**config.mk**
```make
export PLATFORM = asap7
export DESIGN_NAME = seconds_countdown_ctrl
export DESIGN_NICKNAME = d
export VERILOG_FILES = /design/src/rtl/seconds_countdown_ctrl_pkg.sv /design/src/rtl/seconds_countdown_ctrl.sv
export SDC_FILE = /design/constraint.sdc
export NUM_CORES = 1
export LEC_CHECK = 0
export BUFFER_PORTS_ARGS = -buffer_cell BUFx2_ASAP7_75t_R
export CAP_MARGIN = 5
export CORE_ASPECT_RATIO = 1.2
export CORE_MARGIN = 0.5
export CORE_UTILIZATION = 52
export CORNER = BC
export CTS_CLUSTER_DIAMETER = 30
export DETAILED_ROUTE_END_ITERATION = 10
export PLACE_DENSITY = 0.8
export SYNTH_ARGS = -nofsm -noshare
export SYNTH_HDL_FRONTEND = slang
export SYNTH_SLANG_ARGS = --single-unit
```
**constraint.sdc**
```tcl
# times in ps, capacitances in fF
create_clock -name clk -period 220 [get_ports clk]
set_input_delay 44 -clock clk [delete_from_list [all_inputs] [get_ports clk]]
set_output_delay 44 -clock clk [all_outputs]
set_load 3 [all_outputs]
```
**src/rtl/seconds_countdown_ctrl_pkg.sv**
```systemverilog
// Shared definitions for the seconds countdown controller: state encoding and
// default widths/limits.
package seconds_countdown_ctrl_pkg;

    typedef enum logic [2:0] {
        IDLE   = 3'd0,
        LOADED = 3'd1,
        RUN    = 3'd2,
        PAUSE  = 3'd3,
        DONE   = 3'd4
    } cd_state_t;

    localparam int unsigned DEF_SEC_W   = 8;
    localparam int unsigned DEF_MAX_SEC = 99;

endpackage

```
**src/rtl/seconds_countdown_ctrl.sv**
```systemverilog
// Loadable seconds countdown that gates an external 1 s tick generator.
// Optional SECONDS_COUNTDOWN_AUTO_RELOAD_EN restarts from the last loaded value on expiry.
module seconds_countdown_ctrl
    import seconds_countdown_ctrl_pkg::*;
#(
    parameter int unsigned SEC_W   = DEF_SEC_W,
    parameter int unsigned MAX_SEC = DEF_MAX_SEC
) (
    input  logic             clk,
    input  logic             rst,
    input  logic             load,
    input  logic [SEC_W-1:0] load_val,
    input  logic             start,
    input  logic             pause,
    input  logic             tick,
    output logic             tick_en,
    output logic [SEC_W-1:0] remaining,
    output logic             running,
    output logic             done,
    output logic             expired
);

    localparam logic [SEC_W-1:0] MAX_V = SEC_W'(MAX_SEC);

    cd_state_t        state_q, state_n;
    logic [SEC_W-1:0] rem_n;
    logic [SEC_W-1:0] clamped;
    logic             exp_n;
    cd_state_t        ld_state;

`ifdef SECONDS_COUNTDOWN_AUTO_RELOAD_EN
    logic [SEC_W-1:0] shadow, shadow_n;
`endif

    always_comb begin
        clamped  = (load_val > MAX_V) ? MAX_V : load_val;
        ld_state = (clamped == '0) ? IDLE : LOADED;
    end

    always_comb begin
        state_n = state_q;
        rem_n   = remaining;
        exp_n   = 1'b0;
`ifdef SECONDS_COUNTDOWN_AUTO_RELOAD_EN
        shadow_n = shadow;
        if (load && clamped != '0 && state_q != RUN)
            shadow_n = clamped;
`endif
        case (state_q)
            IDLE, DONE: begin
                if (load) begin
                    state_n = ld_state;
                    rem_n   = clamped;
                end
            end
            LOADED, PAUSE: begin
                if (load) begin
                    state_n = ld_state;
                    rem_n   = clamped;
                end else if (start && !pause) begin
                    state_n = RUN;
                end
            end
            RUN: begin
                // A tick landing together with pause is still counted before pausing.
                if (tick && remaining <= SEC_W'(1)) begin
                    exp_n = 1'b1;
`ifdef SECONDS_COUNTDOWN_AUTO_RELOAD_EN
                    rem_n   = shadow;
                    state_n = pause ? PAUSE : RUN;
`else
                    rem_n   = '0;
                    state_n = DONE;
`endif
                end else if (tick) begin
                    rem_n   = remaining - SEC_W'(1);
                    state_n = pause ? PAUSE : RUN;
                end else if (pause) begin
                    state_n = PAUSE;
                end
            end
            default: begin
                state_n = IDLE;
                rem_n   = '0;
            end
        endcase
    end

    always_ff @(posedge clk) begin
        if (!rst) begin
            state_q   <= IDLE;
            remaining <= '0;
            tick_en   <= 1'b0;
            running   <= 1'b0;
            done      <= 1'b0;
            expired   <= 1'b0;
`ifdef SECONDS_COUNTDOWN_AUTO_RELOAD_EN
            shadow    <= '0;
`endif
        end else begin
            state_q   <= state_n;
            remaining <= rem_n;
            tick_en   <= (state_n == RUN);
            running   <= (state_n == RUN);
            done      <= (state_n == DONE);
            expired   <= exp_n;
`ifdef SECONDS_COUNTDOWN_AUTO_RELOAD_EN
            shadow    <= shadow_n;
`endif
        end
    end

endmodule

```
After elaboration in Yosys (flattened, before gate mapping)
Cells that the tools add are included.

word-level totals
  bits of input ports = 14
  logic and storage cells = 41
  flip-flop bits (word level) = 14
  output and inout port bits = 12

cells by class
  reductions and logical operators = 10
  mux-type cells = 15
  $lt $le $gt $ge = 2
  add/subtract/negate cells = 1
  equal/unequal tests = 8

operator list
  operator                                                                          number
  8-bit two-way mux                                                                 4
  3-bit two-way mux                                                                 6
  8-bit one-hot mux with 2 select lines                                             1
  3-bit by 2-bit equality test with 1-bit output, second input constant             3
  3-bit one-hot mux with 3 select lines                                             1
  8-bit by 7-bit greater-than comparator with 1-bit output, second input constant   1
  8-bit by 1-bit less-or-equal comparator with 1-bit output, second input constant  1
  8-bit zero test                                                                   1
  8-bit by 1-bit subtractor with 8-bit output, second input constant                1
  3-bit equality test, second input constant                                        2
  2-bit AND reduction                                                               2
  2-bit OR reduction                                                                2
  4-bit OR reduction                                                                1
  3-bit by 1-bit equality test with 1-bit output, second input constant             1
  3-bit zero test                                                                   1
  1-bit two-way mux                                                                 3
  3-bit inequality test, second input constant                                      1
  1-bit logical AND                                                                 2
  2-bit by 1-bit inequality test with 1-bit output, second input constant           1
  1-bit zero test                                                                   1

Logic depth before layout (Yosys ltp)
Gate-level depths: netlist of the first run.

  depth after elaboration = 7
  gate-level depth with buffers = 6
  depth with buffers taken out = 5

Worst setup path after synthesis of the first run
No wires, ideal clock.

  path type = reg2reg
  from = register remaining[3]
  to = register remaining[6]
  library setup time = 9.2 ps
  slack = 37.6 ps
  data required time = 210.8 ps
  clock period less this slack = 182.4 ps
  stages on the path, launching flop included = 7
  arrival = 173.2 ps
  buffers on the path = 1
  path through = DFFHQNx1 > AND4x1 > AND5x2 > NOR2x2 > BUFx6f > AO21x1 > AO32x1

on the way
  cells in the longest elaborated chain, start to end = 4
  elaborated cells between the ends (all ways) = 8
  classes of those cells = 1 x add/sub; 1 x order compare; 1 x eq/ne; 3 x mux; 2 x reduce/logical

ends and longest elaborated chain
  what                                                                                                                      line                                                        source
  start: declaration                                                                                                        seconds_countdown_ctrl.sv:17                                output logic [SEC_W-1:0] remaining,
  start signal: assignment                                                                                                  seconds_countdown_ctrl.sv:102                               remaining <= rem_n;
  8-bit by 1-bit subtractor with 8-bit output or 8-bit by 1-bit less-or-equal comparator with 1-bit output (tied branches)  seconds_countdown_ctrl.sv:76, seconds_countdown_ctrl.sv:66
  8-bit two-way mux or 1-bit logical AND (tied branches)                                                                    seconds_countdown_ctrl.sv:75, seconds_countdown_ctrl.sv:66
  8-bit two-way mux or 3-bit inequality test (tied branches)                                                                -
  8-bit one-hot mux with 2 select lines or 2-bit AND reduction (tied branches)                                              -

Parallel ways exist; a longest one is shown, timed or not. The select of a mux whose other input is x is not followed.
A chain may end at the register's enable or synchronous reset.

Worst setup path in the final report of the first run
  from = register remaining[6]
  to = register remaining[4]

on the way
  cells in the longest elaborated chain, start to end = 4
  elaborated cells between the ends (all ways) = 6
  classes of those cells = 1 x order compare; 1 x eq/ne; 2 x mux; 2 x reduce/logical

ends and longest elaborated chain
  what                                                                          line                          source
  8-bit by 1-bit less-or-equal comparator with 1-bit output *                   seconds_countdown_ctrl.sv:66  if (tick && remaining <= SEC_W'(1)) begin
  1-bit logical AND *                                                           seconds_countdown_ctrl.sv:66
  8-bit two-way mux or 3-bit inequality test (tied branches)                    -
  8-bit one-hot mux with 2 select lines or 2-bit AND reduction (tied branches)  -

Mark *: on every way between the ends. The rest lies on a longest branch, timed or not.

==> out/qor.csv, run 1 <==
stage,metric,value,unit
timing,max_freq,5780,MHz
route,vias_per_cell,6.14,
setup_path,crit_path_cell_trace,AND4x1 > AND5x2 > NOR2x2 > AO32x1 > AO32x1,
synth,synth_nets,117,
floorplanning,die_w,5.43,um
timing,post-route-min-period,173,ps
placed_design,io_buffers,25,
cts,cts_buffer_depth,2,
pwr,ir_worst_vdd,5.89,mV
cts,cts_resized,0,
synth,synth_top_area_cell,DFFHQNx1,
route,topRoutingLayerUsed,M5,
finish,nNetsFinal,146,
run,maxCapViolations,0,
cts,htreeDepth,1,
setup_path,slowest_stage,DFFHQNx1,
floorplanning,rows,19,
timing,fin_crit_sh,0.787,
floorplanning,start_util,0.546,
synth,synth_ff_type,DFFHQNx1,
floorplanning,die_area,34.3,um2
placed_design,place_congestion,0.504,
timing,final.setup.tns,0,ps
timing,tightest_slew,44.2,ps
grt,grt_max_degree,14,
synth,synth.cell_area,12.3,um2
setup_path,cp.required,252,ps
route,wirelength_m2,83,um
cts,clk_pin_slew,19,ps
min_path,hold_class,input pin to register,
synth,yosysSeqAreaShare,0.309,
timing,setup_viol,0,
synth,synth_most_common_cell,INVx1,
setup_path,cp_slowest_stage_delay,44,ps
synth,synth-simple-area-share,0.309,
setup_path,endpoint_kind,register,
synth,synth_top_area_frac,0.309,
grt,grt_first_pass_wirelength,396,um
grt,grt_util_all_layers,0.0902,
synth,syn_area_per_cell,0.119,um2
floorplanning,fp.dieH,6.32,um
timing,skew,2.21,ps
setup_path,crit_fanout,12,
setup_path,ff2ff_setup_slack,47,ps
timing,slew_violations,0,
timing,rsz0062_at_grt,no,
synth,synthTopCellsByCount,"INVx1, DFFHQNx1, AND3x1, AO21x1, AND2x2",
grt,grt_pass1_vias,1029,
setup_path,start_kind,register,
finish,antenna_cells,0,
floorplanning,core,22.4,um2
synth,yosysUniqueCellTypes,27,
synth,ys_async_sr_fraction,0,
route,m3WireLength,114,um
finish,areaGrowthSynthToFinish,25.1,%
finish,fillCellCount,126,
route,dr.first_iter.drc_count,14,
synth,synth-compound-area-share,0.240,
cts,cts_setup_buffers,0,
setup_path,cp_data_arrival_time,205,ps
cts,cts_tree,built,
timing,slew_headroom,0.862,
synth,synth_comb_area_leader,simple AND/OR/NAND/NOR gates,
outcome,status,"complete, no violations",
cts,cts_hold_buf,0,
pwr,finalPower,0.249,mW
pwr,powerDensity,16300,nW/um2
route,wl_per_cell,1.36,um
route,route.detailed.drc,0,
route,dr.pass1.iters,3,
synth,yosysWarnings,1,
finish,design_area,15.3,um2
synth,synth_area_leaders,"DFFHQNx1, AND3x1, INVx1",
synth,ys_ff_latch,13,
route,drt.antenna.violating_nets,0,
cts,clock_latency,31,ps
synth,synthCells,103,
pwr,p_leak,9.16,nW
setup_path,path_class,register to register,
cts,cts_made_buffers,3,
floorplanning,io_pins,26,
cts,cts.sinks,13,
placed_design,placedInstanceArea,15.0,um2
grt,grt_overflow_total,0,
route,wirelength,230,um
setup_path,crit_top_cell,AO32x1,
route,num_vias,1037,
placed_design,dp_hpwl,183,um
timing,finalHoldViolCount,0,
synth,synthAdderAreaFrac,0,
finish,drive_gt1_frac,0.412,
cts,root_buffer,BUFx2,
route,wl_m4,21,um
synth,synth_xor_area_frac,0.0392,
-- through the flow --
step,hold slack [ps],instances,worst slack (ps),util
2_1_floorplan,48.5,103,37.6,-
5_1_grt,35.3,169,40.0,0.684
3_5_place_dp,47.1,165,39.4,0.671
6_report,34.8,169,46.9,0.684
4_1_cts,35.5,169,47.0,0.684
3_3_place_gp,45.7,165,40.2,0.671
-- path summary, 6_finish.rpt --
check                                  start           end  cells past startpoint
worst min-delay path                     rst  remaining[3]                      2
worst max register to register  remaining[6]  remaining[4]                      5
worst max-delay path            remaining[6]  remaining[4]                      5
worst min register to register  remaining[7]  remaining[7]                      2
-- critical path: cells and delay by family (launching register included) --
kind / cells / cell delay, ps
compound gates: 2 / 48
flops: 1 / 44
simple gates: 3 / 80
-- routing by layer --
| metal | vias up | GRT usage |
|---|---|---|
| M6 | 0 | 0 |
| M1 | 419 | - |
| M2 | 533 | 0.196 |
| M5 | 0 | 0.0362 |
| M4 | 18 | 0.0272 |
| M3 | 67 | 0.181 |
| M7 | - | 0 |
-- report_power, final --
group          internal, mW  switching, mW  total [mW]  leakage, nW
logic                0.0482         0.0424      0.0906         6.87
clock network        0.0242         0.0306      0.0548        0.174
registers            0.0971        0.00675       0.104         2.11
-- cell families after synthesis --
group,Yosys count
buffers and inverters,23
and+or+nand+nor,39
AOI/OAI and AO/OA,25
xor gates and xnor gates,3
DFF,13
-- registers in the layout, indices dropped and copies added, names as in the netlist --
name / cells
state_q: 2
running: 1
remaining: 8
done: 1
expired: 1
-- final cells by class --
cell class	count	area (um2)	area share
clock buffer	4	0.292	0.0190
multi-input combinational	67	7.22	0.471
tap	38	1.11	0.0722
timing repair buffer	28	2.08	0.136
inverter	19	0.846	0.0551
sequential	13	3.79	0.247
-- layout by cell type, fill, tap and decap left out --
cell type and n:
AND3x1 10, AND4x1 2, NOR2x2 1, AND2x2 7, AOI21x1 1, DFFHQNx1 13
OR3x2 1, AND5x1 2, AND5x2 1, OA31x2 1, INVx1 18, AO32x1 6
OA211x2 1, OA21x2 1, NAND2x1 6, OAI21x1 3, OR3x1 5, BUFx2 29
XNOR2x2 3, AO221x2 4, OR4x1 1, OR2x2 1, AO21x1 8, BUFx3 3
INVx2 1, NOR2x1 2
(Power assumes the default switching activity.)
==> inputs of run 2 (changes only) <==
--- a/config.mk
+++ b/config.mk
@@ -5,15 +5,16 @@
 export SDC_FILE = /design/constraint.sdc
 export NUM_CORES = 1
 export LEC_CHECK = 0
+export ABC_AREA = 1
 export BUFFER_PORTS_ARGS = -buffer_cell BUFx2_ASAP7_75t_R
 export CAP_MARGIN = 5
 export CORE_ASPECT_RATIO = 1.2
 export CORE_MARGIN = 0.5
-export CORE_UTILIZATION = 52
+export CORE_UTILIZATION = 50
 export CORNER = BC
 export CTS_CLUSTER_DIAMETER = 30
 export DETAILED_ROUTE_END_ITERATION = 10
-export PLACE_DENSITY = 0.8
+export PLACE_DENSITY = 0.78
 export SYNTH_ARGS = -nofsm -noshare
 export SYNTH_HDL_FRONTEND = slang
 export SYNTH_SLANG_ARGS = --single-unit
==> constraint.sdc (replaced) <==
# times in ps, capacitances in fF
create_clock -name clk -period 150 [get_ports clk]
set_input_delay 30 -clock clk [delete_from_list [all_inputs] [get_ports clk]]
set_output_delay 30 -clock clk [all_outputs]
set_load 3 [all_outputs]
==> out/qor.csv, run 2 <==
stage,metric,value,unit,change
floorplanning,start_util,0.533,,-0.0139
setup_path,cp_num_cells,7,,+2
pwr,powerDensity,20400,nW/um2,+25%
timing,fin_hold_ws,15.4,ps,-19.4 ps
setup_path,rr_worst_depth,7,,+2
synth,synth_top_area_frac,0.234,,-0.0756
setup_path,crit_path_cell_trace,BUFx3 > NOR2x1 > OAI21x1 > NAND2x2 > OAI21x1 > NAND2x1 > NOR2x2,,
route,wirelength,297,um,+29%
grt,grt_pass1_vias,1312,,+28%
cts,cts_tree,built,,
outcome,status,finished with violations,,
finish,largest_reg_flops,8,,unchanged
cts,cts_made_buffers,3,,unchanged
cts,htreeDepth,1,,unchanged
route,dr.first_iter.drc_count,2,,-12
placed_design,placedInstanceArea,20.8,um2,+38%
setup_path,ff2ff_setup_slack,-5,ps,-52 ps
placed_design,io_buffers,25,,unchanged
finish,antenna_cells,0,,unchanged
setup_path,endpoint_kind,register,,
synth,synthCells,143,,+39%
timing,layout_setup_ws,-4.81,ps,-51.7 ps
finish,nNetsFinal,208,,+42%
synth,ys_async_sr_fraction,0,,unchanged
synth,syn_area_per_cell,0.113,um2,-4.7%
setup_path,crit_start,state_q[0],,
route,drt.antenna.violating_nets,0,,unchanged
setup_path,crit_top_cell,OAI21x1,,
finish,top_regs,"remaining x8, state_q x2",,
synth,ys_ff_latch,13,,unchanged
finish,multi_input_comb_area,11.0,um2,+53%
synth,yosysUniqueCellTypes,22,,-19%
timing,slew_headroom,0.838,,-0.0236
placed_design,place_inst,226,,+37%
setup_path,worst-path-buf-inv,1,,+1
timing,skew,1.95,ps,-0.265 ps
pwr,ir_worst_vdd,10.4,mV,+77%
synth,synth_top_area_cell,DFFHQNx1,,
finish,regArea,3.85,um2,+1.5%
synth,synth_nets,157,,+34%
route,num_vias,1269,,+22%
setup_path,cp_top_family,flip-flops,,
finish,design_area,21.9,um2,+43%
setup_path,cp_data_arrival_time,184,ps,-21 ps
finish,drive_gt1_frac,0.456,,+0.0437
cts,clock_latency,31,ps,about the same
timing,slew_violations,0,,unchanged
cts,cts.sinks,13,,unchanged
grt,grt_util_all_layers,0.0925,,+0.00231
timing,setup_viol,10,,+10
synth,synth_ff_type,DFFHQNx1,,
timing,max_freq,6460,MHz,+12%
finish,layout_commonest_cell,BUFx2,,
floorplanning,core,30.5,um2,+36%
route,vias_per_cell,5.35,,-13%
route,route.detailed.drc,0,,unchanged
setup_path,path_class,register to register,,
floorplanning,io_pins,26,,unchanged
finish,areaGrowthSynthToFinish,35.2,%,
placed_design,place_congestion,0.471,,-6.5%
synth,yosysWarnings,1,,unchanged
finish,final_cell_mix,"BUFx2, INVx1, BUFx3",,
outcome,violations,setup timing,,
grt,grt_first_pass_wirelength,510,um,+29%
finish,fillCellCount,168,,+33%
timing,fin_crit_sh,1.03,,+0.245
cts,root_buffer,BUFx2,,
setup_path,crit_path_end,remaining[7],,
finish,final_cells,237,,+40%
setup_path,cp.required,180,ps,-73 ps
timing,tightest_slew,51.7,ps,+7.54 ps
grt,grt_overflow_total,0,,unchanged
route,wl_per_cell,1.25,um,-7.9%
setup_path,rr_startpoint,state_q[0],,
floorplanning,die_w,6.20,um,+14%
timing,post-route-min-period,155,ps,-18.3 ps
run,maxCapViolations,0,,unchanged
placed_design,dp_hpwl,242,um,+32%
cts,cts_buffer_depth,2,,unchanged
setup_path,slowest_stage,DFFHQNx2,,
setup_path,start_kind,register,,
finish,top_register,remaining,,
synth,synthTopCellsByCount,"INVx1, NAND2x1, AOI21x1, DFFHQNx1, OAI21x1",,
setup_path,crit_fanout,6,,-6
cts,clk_pin_slew,18,ps,about the same
route,dr.pass1.iters,2,,-1
timing,rsz0062_at_grt,yes,,
pwr,p_leak,14.1,nW,+54%
min_path,hold_class,input pin to register,,
synth,synth_area_leaders,"DFFHQNx1, AOI21x1, NAND2x1",,
floorplanning,rows,22,,+3
grt,grt_max_degree,10,,-4
synth,synth.cell_area,16.2,um2,+32%
setup_path,cp_slowest_stage_delay,56,ps,+12 ps
timing,finalHoldViolCount,0,,unchanged
floorplanning,fp.dieH,7.24,um,+15%
synth,synth_most_common_cell,INVx1,,
setup_path,reg2reg_to,remaining[7],,
synth,yosysSeqAreaShare,0.234,,-0.0756
floorplanning,die_area,44.9,um2,+31%
## run 2: cell types whose count changed after synthesis, sizes merged, moves of 4 or more
cell,previous run,this run
AO221,4,0
OAI21,3,12
AND3,10,0
INV,19,28
OR3,6,0
AOI21,1,15
OA21,1,5
AO32,6,0
NOR2,3,15
NAND2,6,26
## run 2: per-stage QoR
stage	setup TNS (ps)	setup WS [ps]	utilization	power, mW
global placement	-69.8	-10.9	0.682	0.354
floorplan	-20.4	-5.37	-	0.304
finish	-28.4	-4.81	0.720	0.447
global route	-76.6	-9.37	0.720	0.460
detailed placement	-92.0	-14.1	0.682	0.356
CTS	-33.2	-4.82	0.707	0.442
## run 2: routing by layer
metal,routed length [um],vias to the layer above,track usage
M4,15,14,0.0150
M7,0,-,0
M5,12,0,0.0355
M6,0,0,0
M2,112,655,0.196
M3,157,49,0.199
M1,-,551,-
## run 2: where the power goes
group | total [mW] | switching, mW | internal [mW]
sequential | 0.155 | 0.0114 | 0.143
combinational | 0.214 | 0.115 | 0.0990
clock | 0.0790 | 0.0435 | 0.0355
total | 0.447 | 0.169 | 0.278
## run 2: logic make-up after synthesis
logic type,synth area share
AO/OA/AOI/OAI,0.279
XOR/XNOR,0.0296
buffers and inverters,0.101
flip-flops,0.234
AND/OR/NAND/NOR,0.357
## run 2: how the worst min path moves through the flow
stage	depth (start not counted)	slack [ps]	end	from
global route	3	14	remaining[2]	load_val[2]
finish	3	15	remaining[2]	load_val[2]
CTS	3	15	remaining[2]	load_val[2]
floorplan	2	29	remaining[7]	rst
detailed placement	3	50	remaining[7]	rst
global placement	3	49	remaining[7]	rst
## run 2: repair_timing
action,CTS,global route
cloned,1,0
pin swaps,7,9
gates resized for setup,6,6
hold buffers,0,0
setup endpoints to repair,14,13
setup buffers,3,3
## run 2: area by class of cell
type | instances | area share
Multi-Input combinational cell | 99 | 0.502
Timing Repair Buffer | 49 | 0.191
Sequential cell | 13 | 0.175
Inverter | 28 | 0.0598
Tap cell | 44 | 0.0585
Clock buffer | 4 | 0.0133
## run 2: worst min-delay path: cells and delay by family
family	cells	cell delay, ps
buffers and inverters	1	12
AOI/OAI and AO/OA	1	7
and+or+nand+nor	1	9
==> inputs of run 3 (changes only) <==
--- a/config.mk
+++ b/config.mk
@@ -15,6 +15,7 @@
 export CTS_CLUSTER_DIAMETER = 30
 export DETAILED_ROUTE_END_ITERATION = 10
 export PLACE_DENSITY = 0.78
+export SKIP_LAST_GASP = 1
 export SYNTH_ARGS = -nofsm -noshare
 export SYNTH_HDL_FRONTEND = slang
 export SYNTH_SLANG_ARGS = --single-unit
==> out/qor.csv, run 3 (synthesized netlist as in run 2, its figures left out) <==
stage,metric,value,unit,change
pwr,powerDensity,20400,nW/um2,+0.17%
route,wirelength,300,um,+1.0%
cts,clk_pin_slew,18,ps,about the same
finish,largest_reg_flops,8,,unchanged
timing,rsz0062_at_grt,yes,,
finish,final_cells,237,,unchanged
timing,skew,1.74,ps,-0.204 ps
setup_path,path_class,register to register,,
pwr,pwr-share-comb,0.479,,about the same
pwr,p_switching,0.172,mW,+1.6%
outcome,violations,setup timing,,
placed_design,dp_slack,-14.1,ps,unchanged
finish,areaGrowthSynthToFinish,36.3,%,
outcome,status,finished with violations,,
timing,finalHoldViolCount,0,,unchanged
finish,fillCellCount,160,,-4.8%
grt,grt_overflow_total,0,,unchanged
placed_design,place_inst,226,,unchanged
timing,fin_crit_sh,1.03,,about the same
finish,nNetsFinal,208,,unchanged
cts,htreeDepth,1,,unchanged
route,dr.first_iter.drc_count,5,,+3
pwr,ir_worst_vdd,10.6,mV,+1.6%
timing,max_freq,6460,MHz,about the same
timing,post-route-min-period,155,ps,-0.123 ps
setup_path,slowest_stage,DFFHQNx2,,
min_path,hold_class,input pin to register,,
cts,clock_latency,31,ps,about the same
pwr,p_leak,14.3,nW,+1.6%
timing,slew_violations,0,,unchanged
min_path,hp-start,load_val[2],,
route,drt.antenna.violating_nets,0,,unchanged
floorplanning,io_pins,26,,unchanged
timing,setup_viol,9,,-1
cts,cts.sinks,13,,unchanged
setup_path,start_kind,register,,
setup_path,cp_slowest_stage_delay,55,ps,about the same
timing,slew_headroom,0.836,,-0.00220
finish,drive_gt1_frac,0.461,,+0.00518
placed_design,place_congestion,0.471,,unchanged
timing,fin_hold_ws,14.6,ps,-0.791 ps
setup_path,crit_top_cell,OAI21x1,,
finish,final_core_util,0.726,,+0.00574
setup_path,cp.required,173,ps,-7 ps
cts,cts_buffer_depth,2,,unchanged
finish,layout_commonest_cell,BUFx2,,
floorplanning,die_w,6.20,um,unchanged
pwr,p_int,0.279,mW,+0.56%
finish,top_register,remaining,,
setup_path,crit_path_cell_trace,NAND2x2 > NOR2x2 > BUFx6f > OAI21x1 > OAI21x1 > INVx1 > AOI21x1,,
setup_path,crit_start,state_q[0],,
setup_path,rr_startpoint,state_q[0],,
setup_path,cp_top_family,flip-flops,,
route,wl_per_cell,1.27,um,+1.0%
placed_design,placedInstanceArea,20.8,um2,unchanged
finish,antenna_cells,0,,unchanged
run,maxCapViolations,0,,unchanged
grt,grt_util_all_layers,0.0922,,-0.000346
timing,tightest_slew,52.4,ps,+0.705 ps
floorplanning,rows,22,,unchanged
route,route.detailed.drc,0,,unchanged
grt,grt_max_degree,10,,unchanged
setup_path,endpoint_kind,register,,
floorplanning,fp.dieH,7.24,um,unchanged
pwr,p_sw_frac,0.381,,+0.00254
floorplanning,core,30.5,um2,unchanged
cts,cts_tree,built,,
pwr,pwr-share-seq,0.342,,-0.004
route,vias_per_cell,5.50,,+2.7%
grt,grt_pass1_vias,1307,,-0.38%
route,num_vias,1303,,+2.7%
finish,design_area,22.1,um2,+0.80%
timing,layout_setup_ws,-4.69,ps,+0.123 ps
floorplanning,die_area,44.9,um2,unchanged
cts,cts_made_buffers,3,,unchanged
cts,root_buffer,BUFx2,,
placed_design,dp_hpwl,242,um,unchanged
pwr,p_clk_frac,0.178,,about the same
finish,top_regs,"remaining x8, state_q x2",,
route,dr.pass1.iters,2,,unchanged
grt,grt_first_pass_wirelength,508,um,-0.39%
setup_path,cp_data_arrival_time,177,ps,-7 ps
setup_path,worst-path-buf-inv,2,,+1
finish,final_cell_mix,"BUFx2, INVx1, BUFx3",,
setup_path,crit_fanout,6,,unchanged
floorplanning,start_util,0.533,,unchanged
placed_design,io_buffers,25,,unchanged
-- run 3: per-stage QoR --
stage                     power, mW  setup TNS (ps)
after global placement        0.354           -69.8
final                         0.452           -26.0
after CTS                     0.442           -34.5
after floorplan               0.304           -20.4
after detailed placement      0.356           -92.0
after global routing          0.463           -75.4
-- run 3: worst paths after layout --
path,to,slack [ps],depth (start not counted)
worst max register to register,state_q[0],-5,7
worst min register to register,remaining[3],54,2
worst min-delay path,remaining[2],15,3
worst max-delay path,state_q[0],-5,7
-- run 3: area by class of cell --
cell class              instances  area [um2]  share of cell area
well taps                      44        1.28              0.0580
repair buffers                 49        4.26               0.192
flip-flops and latches         13        3.85               0.174
inverters                      28        1.31              0.0593
multi-input cells              99        11.1               0.503
clock buffers                   4       0.292              0.0132
-- run 3: routing by layer --
layer | global-route usage | vias to the layer above | routed length [um]
M2 | 0.194 | 683 | 112
M6 | 0 | 0 | 0
M4 | 0.0150 | 14 | 15
M3 | 0.199 | 55 | 160
M7 | 0 | - | 0
M5 | 0.0355 | 0 | 12
M1 | - | 551 | -
-- run 3: power by group through the flow --
stage                     sequential, mW  clock [mW]  combinational [mW]
after floorplan                    0.161           0               0.143
after global placement             0.159           0               0.195
after CTS                          0.155      0.0810               0.206
final                              0.155      0.0806               0.216
after global routing               0.155      0.0834               0.224
after detailed placement           0.160           0               0.197
-- run 3: what timing repair did --
action / 4_1_cts / 5_1_grt
gates cloned: 1 / 0
pin swaps: 5 / 10
resized for setup: 6 / 8
setup buffers: 3 / 3
setup endpoints to repair: 14 / 13
hold buffers: 0 / 0
-- run 3: tightest hold or removal path, stage by stage --
cell and delay [ps]:
BUFx2 12, NAND2x1 9, AOI21x1 7
